<file path="src/rtl/phase_sweep_gen.sv">
// Chirp phase generator: sweeps a phase accumulator's frequency linearly per
// sample and streams N sin/cos table indices over a valid/ready handshake.
module phase_sweep_gen #(
  parameter int PHASE_WIDTH = 32,
  parameter int ANGLE_WIDTH = 10,
  parameter int COUNT_WIDTH = 16
) (
  input  logic                   clk,
  input  logic                   rst_n,
  input  logic                   start,
  input  logic                   abort,
  input  logic [PHASE_WIDTH-1:0] freq_start,
  input  logic [PHASE_WIDTH-1:0] freq_step,
  input  logic [ANGLE_WIDTH-1:0] phase_offset,
  input  logic [COUNT_WIDTH-1:0] num_samples,
  output logic [ANGLE_WIDTH-1:0] angle_out,
  output logic                   out_valid,
  input  logic                   out_ready,
  output logic                   busy,
  output logic                   done
);

  typedef enum logic [1:0] {
    ST_IDLE = 2'd0,
    ST_RUN  = 2'd1,
    ST_DONE = 2'd2
  } state_t;

  localparam logic [COUNT_WIDTH-1:0] CNT_ONE = {{(COUNT_WIDTH-1){1'b0}}, 1'b1};

  state_t                 state_q;
  logic [PHASE_WIDTH-1:0] acc_q, freq_q, step_q;
  logic [ANGLE_WIDTH-1:0] off_q, angle_q;
  logic [COUNT_WIDTH-1:0] n_q, cnt_q;
  logic                   valid_q, busy_q, done_q;

  logic [PHASE_WIDTH-1:0] acc_d, freq_d;
  logic [COUNT_WIDTH-1:0] cnt_d;
  logic [ANGLE_WIDTH-1:0] angle_d;
  logic                   accept;

  // Next-sample values; the index is registered alongside the accumulator so
  // angle_out never sees a combinational path from the inputs.
  assign acc_d   = acc_q + freq_q;
  assign freq_d  = freq_q + step_q;
  assign cnt_d   = cnt_q + CNT_ONE;
  assign angle_d = acc_d[PHASE_WIDTH-1 -: ANGLE_WIDTH] + off_q;
  assign accept  = valid_q & out_ready;

  always_ff @(posedge clk or negedge rst_n) begin
    if (!rst_n) begin
      state_q <= ST_IDLE;
      acc_q   <= '0;
      freq_q  <= '0;
      step_q  <= '0;
      off_q   <= '0;
      n_q     <= '0;
      cnt_q   <= '0;
      angle_q <= '0;
      valid_q <= 1'b0;
      busy_q  <= 1'b0;
      done_q  <= 1'b0;
    end else if (abort) begin
      state_q <= ST_IDLE;
      valid_q <= 1'b0;
      busy_q  <= 1'b0;
      done_q  <= 1'b0;
    end else begin
      case (state_q)
        ST_IDLE: begin
          done_q <= 1'b0;
          if (start) begin
            acc_q   <= '0;
            freq_q  <= freq_start;
            step_q  <= freq_step;
            off_q   <= phase_offset;
            n_q     <= num_samples;
            cnt_q   <= '0;
            angle_q <= phase_offset;
            if (num_samples != '0) begin
              state_q <= ST_RUN;
              valid_q <= 1'b1;
              busy_q  <= 1'b1;
            end else begin
              // Empty run: skip straight to the completion pulse.
              state_q <= ST_DONE;
              done_q  <= 1'b1;
            end
          end
        end
        ST_RUN: begin
          if (accept) begin
            acc_q   <= acc_d;
            freq_q  <= freq_d;
            cnt_q   <= cnt_d;
            angle_q <= angle_d;
            if (cnt_d == n_q) begin
              state_q <= ST_DONE;
              valid_q <= 1'b0;
              busy_q  <= 1'b0;
              done_q  <= 1'b1;
            end
          end
        end
        ST_DONE: begin
          state_q <= ST_IDLE;
          done_q  <= 1'b0;
        end
        default: begin
          state_q <= ST_IDLE;
          valid_q <= 1'b0;
          busy_q  <= 1'b0;
          done_q  <= 1'b0;
        end
      endcase
    end
  end

  assign angle_out = angle_q;
  assign out_valid = valid_q;
  assign busy      = busy_q;
  assign done      = done_q;

endmodule

</file>
<file path="config.mk">
export PLATFORM = ihp-sg13g2
export DESIGN_NAME = phase_sweep_gen
export DESIGN_NICKNAME = d
export VERILOG_FILES = /design/src/rtl/phase_sweep_gen.sv
export SDC_FILE = /design/constraint.sdc
export NUM_CORES = 1
export LEC_CHECK = 0
export ABC_AREA = 1
export BUFFER_PORTS_ARGS = -buffer_cell sg13g2_buf_2
export CAP_MARGIN = 25
export CELL_PAD_IN_SITES_DETAIL_PLACEMENT = 1
export CELL_PAD_IN_SITES_GLOBAL_PLACEMENT = 2
export CORE_MARGIN = 20
export CORE_UTILIZATION = 38
export CTS_BUF_LIST = sg13g2_buf_8 sg13g2_buf_16
export CTS_CLUSTER_SIZE = 5
export DETAILED_ROUTE_END_ITERATION = 7
export GPL_TIMING_DRIVEN = 0
export PLACE_DENSITY = 0.86
export SLEW_MARGIN = 5
export SYNTH_ARGS = -nofsm -noshare
export SYNTH_HDL_FRONTEND = slang
export SYNTH_SLANG_ARGS = --single-unit
export TNS_END_PERCENT = 50
</file>
<file path="constraint.sdc">
create_clock -name clk -period 4.6 [get_ports clk]
set_clock_uncertainty 0.15 [all_clocks]
set_input_delay 0.92 -clock clk [delete_from_list [all_inputs] [get_ports clk]]
set_output_delay 0.92 -clock clk [all_outputs]
set_load 0.02 [all_outputs]
</file>
* After elaboration in Yosys (flattened, before gate mapping)
Index checks and enable logic that the tools add are counted.
W data, S select, Z words.
** Word-level totals
- Bits in registers :: 152
- Bits of input ports :: 95
- Word-level logic and storage cells :: 64
** Cells by class
- Add/sub/neg operators :: 4
- Equal/unequal tests :: 10
- Mux-type cells :: 30
- Bitwise gates (word level) :: 2
- Reductions and logical operators :: 8
** Operator list (number)
- $mux W32 :: 4
- $pmux W32 S2 :: 2
- $add A32 B32 Y32 :: 2
- $mux W16 :: 2
- $pmux W16 S2 :: 1
- $mux W10 :: 2
- $pmux W10 S2 :: 1
- $add A16 B1 Y16 const B :: 1
- $eq A16 B16 Y1 :: 1
- $reduce_bool A16 Y1 :: 1
- $ne A3 B3 Y1 const B :: 4
- $add A10 B10 Y10 :: 1
- $mux W1 :: 10
- $mux W2 :: 5
- $ne A2 B2 Y1 const B :: 3
- $reduce_and A3 Y1 :: 2
- $reduce_and A5 Y1 :: 1
- $pmux W2 S2 :: 1
- $reduce_and A4 Y1 :: 1
- $pmux W1 S3 :: 1
- $eq A2 B1 Y1 const B :: 1
- $eq A2 B2 Y1 const B :: 1
- $logic_not A2 Y1 :: 1
- $pmux W1 S2 :: 1
- 4 further kinds :: 4

* Depth between registers and ports, before layout
Gate-level depths: netlist (run 1).
- Depth in word-level cells :: 6
- Gate-level depth with buffers :: 47
- Depth with buffers taken out :: 47

* Worst setup path before layout (run 1)
No wires, ideal clock.
- Path kind :: register -> register
- Start point :: register freq_q[0]
- End point :: register angle_q[9], in the netlist angle_out[9]
- Arrival :: 3.109 ns
- Data required time :: 4.331 ns
- Path slack :: 1.222 ns
- Cell stages (with the launch flop) :: 43
- Buffers on the path :: 0
- Clock period less this slack :: 3.378 ns
- Cells stage by stage :: dfrbpq_1 > nand2_2 > o21ai_1 > nand2_2 > nand2_2 > nand2_2 > nand2_2 > nand3_1 > nand2_2 > nand3_1 > nand2_2 > nand3_1 > nand2_2 > nand3_1 > nand2_2 > nand3_1 > nand2_2 > nand3_1 > [... 7 more ...] > nand3_1 > nand2_2 > nand2_2 > o21ai_1 > nand4_1 > nand2_1 > xnor2_1 > nand2_2 > nand2_2 > nand2_2 > nand2_2 > nand2_2 > nand2_2 > nand2_2 > nand3_1 > nand3_1 > nand2_1 > nand2_1
** Between the ends
- Word-level cells in the longest chain between the ends :: 4
** Ends and longest elaborated chain
- from (decl) :: RTL line 32 : logic [PHASE_WIDTH-1:0] acc_q, freq_q, step_q;
- from (signal assigned) :: RTL line 74 : freq_q <= freq_start;
- from (signal assigned) :: RTL line 94 : freq_q <= freq_d;
- $add A32 B32 Y32 :: RTL line 44 : assign acc_d = acc_q + freq_q;
- $add A10 B10 Y10 :: RTL line 47 : assign angle_d = acc_d[PHASE_WIDTH-1 -: ANGLE_WIDTH] + off_q;
- $mux W10 :: RTL line 92 : if (accept) begin
- $pmux W10 S2 :: RTL line 69 : case (state_q)
- to (signal assigned) :: RTL line 79 : angle_q <= phase_offset;
- to (signal assigned) :: RTL line 96 : angle_q <= angle_d;
- to (decl) :: RTL line 33 : logic [ANGLE_WIDTH-1:0] off_q, angle_q;
No other way between the ends. The select of a mux whose other input is x is not followed.
A chain may end at the register's enable or synchronous reset.

* Worst setup path in the final report (run 1)
- Start point :: register freq_q[0]
- End point :: register angle_q[8], in the netlist angle_out[8]
The elaborated chain is that of the path after synthesis.

==> results of run 1 <==
synthesized netlist by cell type, types with 14 or more instances:
master / instances
sg13g2_inv_1: 209
sg13g2_nand3b_1: 22
sg13g2_nand2_1: 326
sg13g2_xnor2_1: 46
sg13g2_xor2_1: 14
sg13g2_nand3_1: 62
sg13g2_dfrbpq_1: 152
sg13g2_nand2b_1: 44
sg13g2_mux2_1: 30
sg13g2_nand2_2: 37
sg13g2_o21ai_1: 155
sg13g2_buf_1: 35
sg13g2_a21oi_1: 84
sg13g2_nor2_1: 40
what timing repair did:
item / 4_1_cts / 5_1_grt
gates resized for setup: 0 / 2
setup buffers: 0 / 6
hold endpoints to repair: 0 / 0
endpoints found under the setup margin: 0 / 3
flip-flops by register name, summed over array words and instances, names as in the netlist, 2 cells and up:
signal	count
angle_out	10
state_q	2
acc_q	32
step_q	32
cnt_q	16
freq_q	32
n_q	16
off_q	10
tightest hold or removal path: cells and delay by family, from the launching register on:
family	cells	cell delay, ns
flops	1	0.18
simple gates	1	0.04
compound gates	1	0.04
layer usage:
layer	routed length, um	share of wire	up-vias
Metal1	-	-	4675
Metal2	23600	0.54	3972
Metal3	19100	0.44	119
Metal5	0	0	-
Metal4	914	0.021	2
path summary, 6_finish.rpt:
check                          start      endpoint  slack (ns)  cells past startpoint
min in group asynchronous      rst_n     step_q[2]        0.93                      3
min reg2reg                acc_q[25]     acc_q[25]        0.15                      2
max                        freq_q[0]  angle_out[8]        0.50                     41
min                        acc_q[25]     acc_q[25]        0.15                      2
max reg2reg                freq_q[0]  angle_out[8]        0.50                     41
max in group asynchronous      rst_n    step_q[18]        2.44                      6
cells in the final DEF (no fill, tap or decap), drive strengths merged, types with 3 or more instances in the layout:
| cell type | Yosys | layout |
|---|---|---|
| nor2b | 6 | 6 |
| a21oi | 86 | 86 |
| nand2b | 44 | 44 |
| nand3b | 22 | 22 |
| xor2 | 14 | 14 |
| nor4 | 5 | 5 |
| nand2 | 363 | 363 |
| dfrbpq | 152 | 152 |
| mux2 | 30 | 30 |
| a22oi | 4 | 4 |
| nor2 | 41 | 41 |
| and2 | 3 | 3 |
| nand4 | 4 | 4 |
| o21ai | 155 | 155 |
| buf | 40 | 266 |
| xnor2 | 46 | 46 |
| inv | 210 | 218 |
| nand3 | 62 | 62 |
stage by stage:
stage / util / total power (uW) / hold slack, ns
final: 0.458 / 7000 / 0.149
after global routing: 0.458 / 7470 / 0.168
after CTS: 0.457 / 7010 / 0.150
after detailed placement: 0.422 / 5460 / 0.142
after global placement: 0.411 / 5300 / 0.130
after floorplan: - / 4710 / 0.121
logic make-up (layout without fill, tap and decap cells):
group,count (synthesis),count (layout),synth area share
XOR/XNOR,60,60,0.0508
buffers and inverters,250,484,0.0886
multiplexers,30,30,0.0317
AND/OR/NAND/NOR,552,552,0.263
AO/OA/AOI/OAI,247,247,0.132
flip-flops,152,152,0.434
power by group:
part | internal, uW | total (uW) | switching [uW]
Clock | 1040 | 1530 | 491
Combinational | 1050 | 2670 | 1620
Sequential | 2560 | 2800 | 240
area by class of cell:
class                      instances  area, um2  share of cell area
timing repair buffer             177       1480              0.0732
sequential                       152       7450               0.369
inverter                         210       1150              0.0569
multi-input combinational        889       8200               0.406
clock buffer                      49       1500              0.0745
buffer                            40        372              0.0184
clock inverter                     8       43.5             0.00216
==> impl_metrics.ini, run 1 <==
[run_status]
status = finished, violations left
failed_checks = max-fanout violations

[yosys]
syn-mean-instance-area_um2 = 13.3
yosys.cell_types.count = 25
synth.yosys.seq_area_share = 0.434
synth.ff_latch_count = 152
synthesis.nets = 1386
ranking_of_synthesized_cells_by_area = sg13g2_dfrbpq_1 (43%), sg13g2_nand2_1 (14%), sg13g2_o21ai_1 (8.2%)
ys.warnings.count = 1
netlist.area_leader.share = 0.434
netlist.top_cell.by_area = sg13g2_dfrbpq_1
syn_area_um2 = 17200
ys_dominant_reg_cell = sg13g2_dfrbpq_1
post_synth_inst_count = 1291

[routing]
detail_route.drc_violations = 0
post_drt_wl_per_cell_um = 28.6
vias_per_cell = 5.75
drt_iter0_drc = 342
routed_wl_um = 43600
drtAntennaViolNets = 0
routed_via_count = 8768
first_pass_iters = 4

[sta]
headroom_to_the_max_slew_limit = 0.864
timing.final.max_slew_violations = 0
fin_setup_tns_ns = 0
period_minus_slack_ns = 4.10
worst_pin_slew_ns = 0.341
rsz_0062_raised_after_global_routing = no
achievable-frequency_mhz = 244
period_share = 0.891
drv_fanout = 1
final_critical_path_setup_slack_ns = 0.502
setup_viol = 0
final-hold-violation-count = 0

[global_routing]
globalRouteOverflowTotal = 0
grt_use_metal3 = 0.144
global_route_metal4_utilization = 0.000610
first_global_vias = 9380
grt_first_pass_wirelength_um = 66600
grt_busiest_layer = Metal2
grt_util_all_layers = 0.0907
use_metal2 = 0.227
grt_antenna_before_repair = 0
grt_max_degree = 17

[layout]
layout-drive-gt1-share = 0.134
number_of_fill_cells = 3236
postLayoutCellArea_um2 = 20200
layout.nets = 1614
final_cells = 1525
area_growth_syn_to_layout_pct = 17.7
antennaDiodeCount = 0

[critical_path]
top_cell_family_by_delay_on_the_critical_path = simple AND/OR/NAND/NOR gates
critPathMaxFanout = 4
critPathBufInv = 0
critical_path_start_type = register
critPathSlowestCell = sg13g2_nand4_1
worstSetupPathType = register to register
crit_path_max_incr_delay_ns = 0.23
worstPathRequired_ns = 4.69
timing.critical_path.to_type = register
critical_path.most_common_cell = sg13g2_nand2_2
timing.critical_path.arrival_ns = 4.19

[clocking]
clkSinkCount = 152
clk_latency_ns = 0.37
cts_inserted_buffers = 49
cts-hold-fix-buffers = 0
tritoncts_clock_tree = done
clock_tree.buffer_depth = 3
htree_levels = 5
clock_tree.root_cell = sg13g2_buf_8
clkSlewWorstSetupHoldPaths_ns = 0.03

[die]
fp.dieH_um = 252
fp.dieArea_um2 = 63700
placementRows = 55
initial_core_util = 0.389
tapCellCount = 0
core_region_area_um2 = 44100
top_level_ports = 108
die_span_in_x_um = 252

[placed_design]
place_congestion = 0.521
place_ws_ns = 0.451
placement.cell_area_um2 = 18600
detailed_place_hpwl_um = 35100
port_buffers = 107
placedCellCount = 1462

[power_and_ir_drop]
pwr_density_cell_nw_per_um2 = 347
cell_leakage_power_uw = 1.45
max-vdd-ir-drop_mv = 11.9

[flow_run]
max_cap_violations = 0

[worst_hold_path]
holdCritPathClass = register to register
Note: power is estimated with default switching activity, not from simulation.
==> run 2: changes to the inputs <==
- CELL_PAD_IN_SITES_GLOBAL_PLACEMENT: 2 -> 1
- CORE_ASPECT_RATIO: not set -> 0.7
- CORE_UTILIZATION: 38 -> 46
- PLACE_DENSITY: 0.86 -> 0.85
==> run 2 against run 1 <==
Critical endpoint unchanged. Cell count unchanged. Total power increased by 1.3%. Non-clock buffer count unchanged. Combinational power increased by 3%. Design area about the same. First-iteration DRC count increased by 6.4%. Hold slack improved by 0.0032 ns. Critical path type unchanged. Sequential power about the same. The run still ends with max-fanout violations unresolved.
==> impl_metrics.ini, run 2 (synthesis results as in run 1) <==
[critical_path]
crit_path_max_incr_delay_ns = 0.21
worstPathRequired_ns = 4.70
timing.critical_path.to_type = register
critPathSlowestCell = sg13g2_dfrbpq_1
worstSetupPathType = register to register
timing.critical_path.arrival_ns = 4.37
critPathMaxFanout = 4
critical_path.most_common_cell = sg13g2_nand2_2
critical_path_start_type = register

[global_routing]
globalRouteOverflowTotal = 0
first_global_vias = 9668
grt_first_pass_wirelength_um = 67800
grt_max_degree = 17
grt_util_all_layers = 0.109
grt_antenna_before_repair = 0

[clocking]
clkSinkCount = 152
clkSlewWorstSetupHoldPaths_ns = 0.03
tritoncts_clock_tree = done
clock_tree.root_cell = sg13g2_buf_8
clock_tree.buffer_depth = 3
clk_latency_ns = 0.38
htree_levels = 5
cts_inserted_buffers = 49

[die]
fp.dieH_um = 202
core_region_area_um2 = 36600
top_level_ports = 108
tapCellCount = 0
initial_core_util = 0.469
placementRows = 42
die_span_in_x_um = 271
fp.dieArea_um2 = 54600

[power_and_ir_drop]
p_sw_frac = 0.344
post-layout-total-power_uw = 7090
clkPwrFrac = 0.215
max-vdd-ir-drop_mv = 5.64
internal_power_uw = 4650
comb_power_share = 0.389
total_net_switching_power_uw = 2440
pwr_density_cell_nw_per_um2 = 351
power.sequential.fraction = 0.396
cell_leakage_power_uw = 0.974

[sta]
timing.final.max_slew_violations = 0
whs_ns = 0.152
drv_fanout = 1
period_share = 0.928
worst_pin_slew_ns = 0.361
setup_viol = 0
headroom_to_the_max_slew_limit = 0.856
achievable-frequency_mhz = 234
final-hold-violation-count = 0
period_minus_slack_ns = 4.27

[layout]
area_growth_syn_to_layout_pct = 17.8
multi_input_area_um2 = 8200
layout.nets = 1614
number_of_fill_cells = 2655
mostFrequentLayoutCells = sg13g2_nand2_1 (326), sg13g2_inv_1 (217), sg13g2_o21ai_1 (155)
ff_latch_area_um2 = 7450
layout-drive-gt1-share = 0.135
final_common_cell = sg13g2_nand2_1
biggestRegsByFlops = acc_q x32, freq_q x32, step_q x32
antennaDiodeCount = 0

[routing]
drtAntennaViolNets = 0
detail_route.drc_violations = 0
first_pass_iters = 4
routed_via_count = 9154
drt_iter0_drc = 364
vias_per_cell = 6.00
post_drt_wl_per_cell_um = 29.7
routed_wl_um = 45300

[placed_design]
place_congestion = 0.502
detailed_place_hpwl_um = 34900
port_buffers = 107

[run_status]
failed_checks = max-fanout violations
status = finished, violations left

[worst_hold_path]
holdCritPathClass = register to register

[flow_run]
max_cap_violations = 0
[run 2: cell count changes in the layout (fill, tap and decap cells not counted)]
| cell | change |
|---|---|
| sg13g2_a21oi_1 | +1 |
| sg13g2_a21oi_2 | -1 |
| sg13g2_buf_1 | -3 |
| sg13g2_buf_2 | +1 |
| sg13g2_buf_4 | +2 |
[run 2: stage by stage]
step | setup TNS, ns | worst slack, ns | utilization | std cells | cell area (um2)
after global routing | -0.0664 | -0.0303 | 0.552 | 1525 | 20200
final | 0 | 0.332 | 0.552 | 1525 | 20200
after floorplan | 0 | 1.22 | - | 1291 | 17200
after CTS | 0 | 0.278 | 0.551 | 1519 | 20100
after global placement | 0 | 0.656 | 0.496 | 1398 | 18100
after detailed placement | 0 | 0.444 | 0.508 | 1462 | 18600
[run 2: worst paths after layout]
kind | slack, ns | depth (start not counted) | to | start
max reg2reg | 0.33 | 42 | angle_out[8] | freq_q[0]
min reg2reg | 0.15 | 2 | angle_out[2] | angle_out[2]
min in group asynchronous | 0.97 | 3 | n_q[6] | rst_n
max in group asynchronous | 2.62 | 5 | acc_q[19] | rst_n
max | 0.33 | 42 | angle_out[8] | freq_q[0]
min | 0.15 | 2 | angle_out[2] | angle_out[2]
[run 2: cell type report]
type | count | share of cell area
plain buffers | 40 | 0.0184
clock inverters | 8 | 0.00216
multi-input cells | 889 | 0.406
flip-flops and latches | 152 | 0.369
repair buffers | 177 | 0.0740
inverters | 210 | 0.0568
clock buffers | 49 | 0.0744
[run 2: layer usage]
layer / part of all wire / global-route usage / wire length, um
Metal2: 0.53 / 0.268 / 24100
Metal4: 0.025 / 0.00147 / 1140
Metal3: 0.44 / 0.177 / 20000
Metal5: 0.00042 / 0 / 19
[run 2: worst max-delay path, delay by kind of cell, from the launching register on]
kind            cells  cell delay (ns)
compound gates      3             0.40
xor+xnor            2             0.30
flops               1             0.21
simple gates       37             3.07
[run 2: power groups by stage]
stage	Clock, uW	Combinational (uW)	Sequential [uW]
after floorplan	0	1940	2760
after global placement	0	2460	2810
after detailed placement	0	2650	2820
after CTS	1530	2710	2810
after global routing	1590	3060	2850
final	1520	2760	2810
[run 2: timing repair]
item	4_1_cts	5_1_grt
hold buffers	0	0
setup buffers	0	6
endpoints found under the setup margin	0	5
resized for setup	0	1
==> run 3: changes to the inputs <==
- MAX_ROUTING_LAYER: not set -> Metal4
==> run 3 against run 2 <==
The flow still finishes with violations (max-fanout violations). Via count grew 0.55%. Critical endpoint unchanged. Clock power is essentially flat. Non-clock buffer count grew 2. Design area hardly changed. First-iteration DRC count increased by 4.9%. Sequential power barely moved. Register-to-register slack lost 0.05 ns.
==> impl_metrics.ini, run 3 (synthesis results as in run 1) <==
[critical_path]
cp-endpoint = angle_out[8]
worstPathRequired_ns = 4.69
timing.critical_path.to_type = register
r2r.worst_path.cells = 42
timing.critical_path.arrival_ns = 4.41
reg2reg_setup_slack_ns = 0.29
crit-reg2reg-capture = angle_out[8]
critPathBufInv = 0
critPathMaxFanout = 4
critical_path_start_type = register
top_cell_family_by_delay_on_the_critical_path = simple AND/OR/NAND/NOR gates
crit_path_max_incr_delay_ns = 0.21
timing.critical_path.depth = 42
critical_path.most_common_cell = sg13g2_nand2_2
r2r-start = freq_q[0]
worstSetupPathType = register to register
critical_path.startpoint = freq_q[0]
critPathSlowestCell = sg13g2_dfrbpq_1

[die]
tapCellCount = 0
die_span_in_x_um = 271
fp.dieArea_um2 = 54600
placementRows = 42
initial_core_util = 0.469
fp.dieH_um = 202
top_level_ports = 108
core_region_area_um2 = 36600

[power_and_ir_drop]
internal_power_uw = 4650
p_sw_frac = 0.344
clkPwrFrac = 0.215
total_net_switching_power_uw = 2440
cell_leakage_power_uw = 0.973
comb_power_share = 0.389
pwr_density_cell_nw_per_um2 = 351
max-vdd-ir-drop_mv = 5.66
power.sequential.fraction = 0.396

[placed_design]
detailed_place_hpwl_um = 34900
port_buffers = 107
place_congestion = 0.619

[sta]
period_minus_slack_ns = 4.31
headroom_to_the_max_slew_limit = 0.859
fin_setup_tns_ns = 0
period_share = 0.938
timing.final.max_slew_violations = 0
worst_pin_slew_ns = 0.353
final-hold-violation-count = 0
setup_viol = 0
drv_fanout = 1
achievable-frequency_mhz = 232

[run_status]
status = finished, violations left
failed_checks = max-fanout violations

[clocking]
cts-hold-fix-buffers = 0
clkSinkCount = 152
htree_levels = 5
clkSlewWorstSetupHoldPaths_ns = 0.03
clk_latency_ns = 0.37
cts_inserted_buffers = 49
clock_tree.root_cell = sg13g2_buf_8
tritoncts_clock_tree = done
clock_tree.buffer_depth = 3

[global_routing]
globalRouteOverflowTotal = 0
first_global_vias = 9722
grt_antenna_before_repair = 0
grt_util_all_layers = 0.151
grt_max_degree = 17
grt_first_pass_wirelength_um = 68000

[layout]
layout-drive-gt1-share = 0.135
mostFrequentLayoutCells = sg13g2_nand2_1 (326), sg13g2_inv_1 (217), sg13g2_o21ai_1 (155)
biggestRegsByFlops = acc_q x32, freq_q x32, step_q x32
area_growth_syn_to_layout_pct = 17.9
layout.nets = 1616
final_common_cell = sg13g2_nand2_1
utilization = 0.553
antennaDiodeCount = 0

[routing]
routed_via_count = 9204
routed_wl_um = 45300
drtAntennaViolNets = 0
post_drt_wl_per_cell_um = 29.7
first_pass_iters = 4
vias_per_cell = 6.03
drt_iter0_drc = 382
detail_route.drc_violations = 0

[flow_run]
max_cap_violations = 0

[worst_hold_path]
holdCritPathClass = register to register
run 3: what timing repair did:
item,CTS,global route
setup endpoints to repair,0,5
gates resized for setup,0,1
setup buffers,0,8
run 3: how the worst min path moves through the flow:
| stage | to | cells after the start | slack (ns) | from |
|---|---|---|---|---|
| final | angle_out[2] | 2 | 0.15 | angle_out[2] |
| after global routing | angle_out[8] | 2 | 0.17 | angle_out[8] |
| after CTS | angle_out[8] | 2 | 0.15 | angle_out[8] |
| after detailed placement | angle_out[3] | 2 | 0.14 | angle_out[3] |
| after global placement | angle_out[8] | 2 | 0.13 | angle_out[8] |
| after floorplan | acc_q[0] | 2 | 0.12 | acc_q[0] |
run 3: per-layer routing:
metal,GRT usage,vias to the layer above,wire [um]
Metal1,-,4671,-
Metal2,0.269,4363,24000
Metal3,0.177,170,20000
Metal4,0.00147,0,1220
Metal5,-,-,0
run 3: worst reg2reg max path: cells and delay by family, from the launching register on:
| family | cells | stage delay [ns] |
|---|---|---|
| xor gates and xnor gates | 2 | 0.30 |
| and+or+nand+nor | 37 | 3.14 |
| DFF | 1 | 0.21 |
| AOI/OAI and AO/OA | 3 | 0.40 |
run 3: stage by stage:
stage | hold WS [ns] | instances | total power [uW] | area (um2) | setup WS, ns
6_report | 0.152 | 1527 | 7090 | 20200 | 0.286
3_5_place_dp | 0.138 | 1462 | 5470 | 18600 | 0.444
3_3_place_gp | 0.130 | 1398 | 5270 | 18100 | 0.656
5_1_grt | 0.170 | 1527 | 7500 | 20200 | -0.0389
2_1_floorplan | 0.121 | 1291 | 4710 | 17200 | 1.22
4_1_cts | 0.154 | 1519 | 7040 | 20100 | 0.278
run 3: cell type report:
| cell class | instances | area [um2] |
|---|---|---|
| fillers | 2654 | 16400 |
| multi-input cells | 889 | 8200 |
| repair buffers | 179 | 1510 |
| clock inverters | 8 | 43.5 |
| plain buffers | 40 | 372 |
| clock buffers | 49 | 1500 |
| inverters | 210 | 1150 |
| flip-flops and latches | 152 | 7450 |
run 3: power by group through the flow:
stage                     logic, uW  registers (uW)  clock network (uW)
after floorplan                1940            2760                   0
after global placement         2460            2810                   0
after detailed placement       2650            2820                   0
after CTS                      2710            2810                1530
after global routing           3070            2850                1590
final                          2760            2810                1520
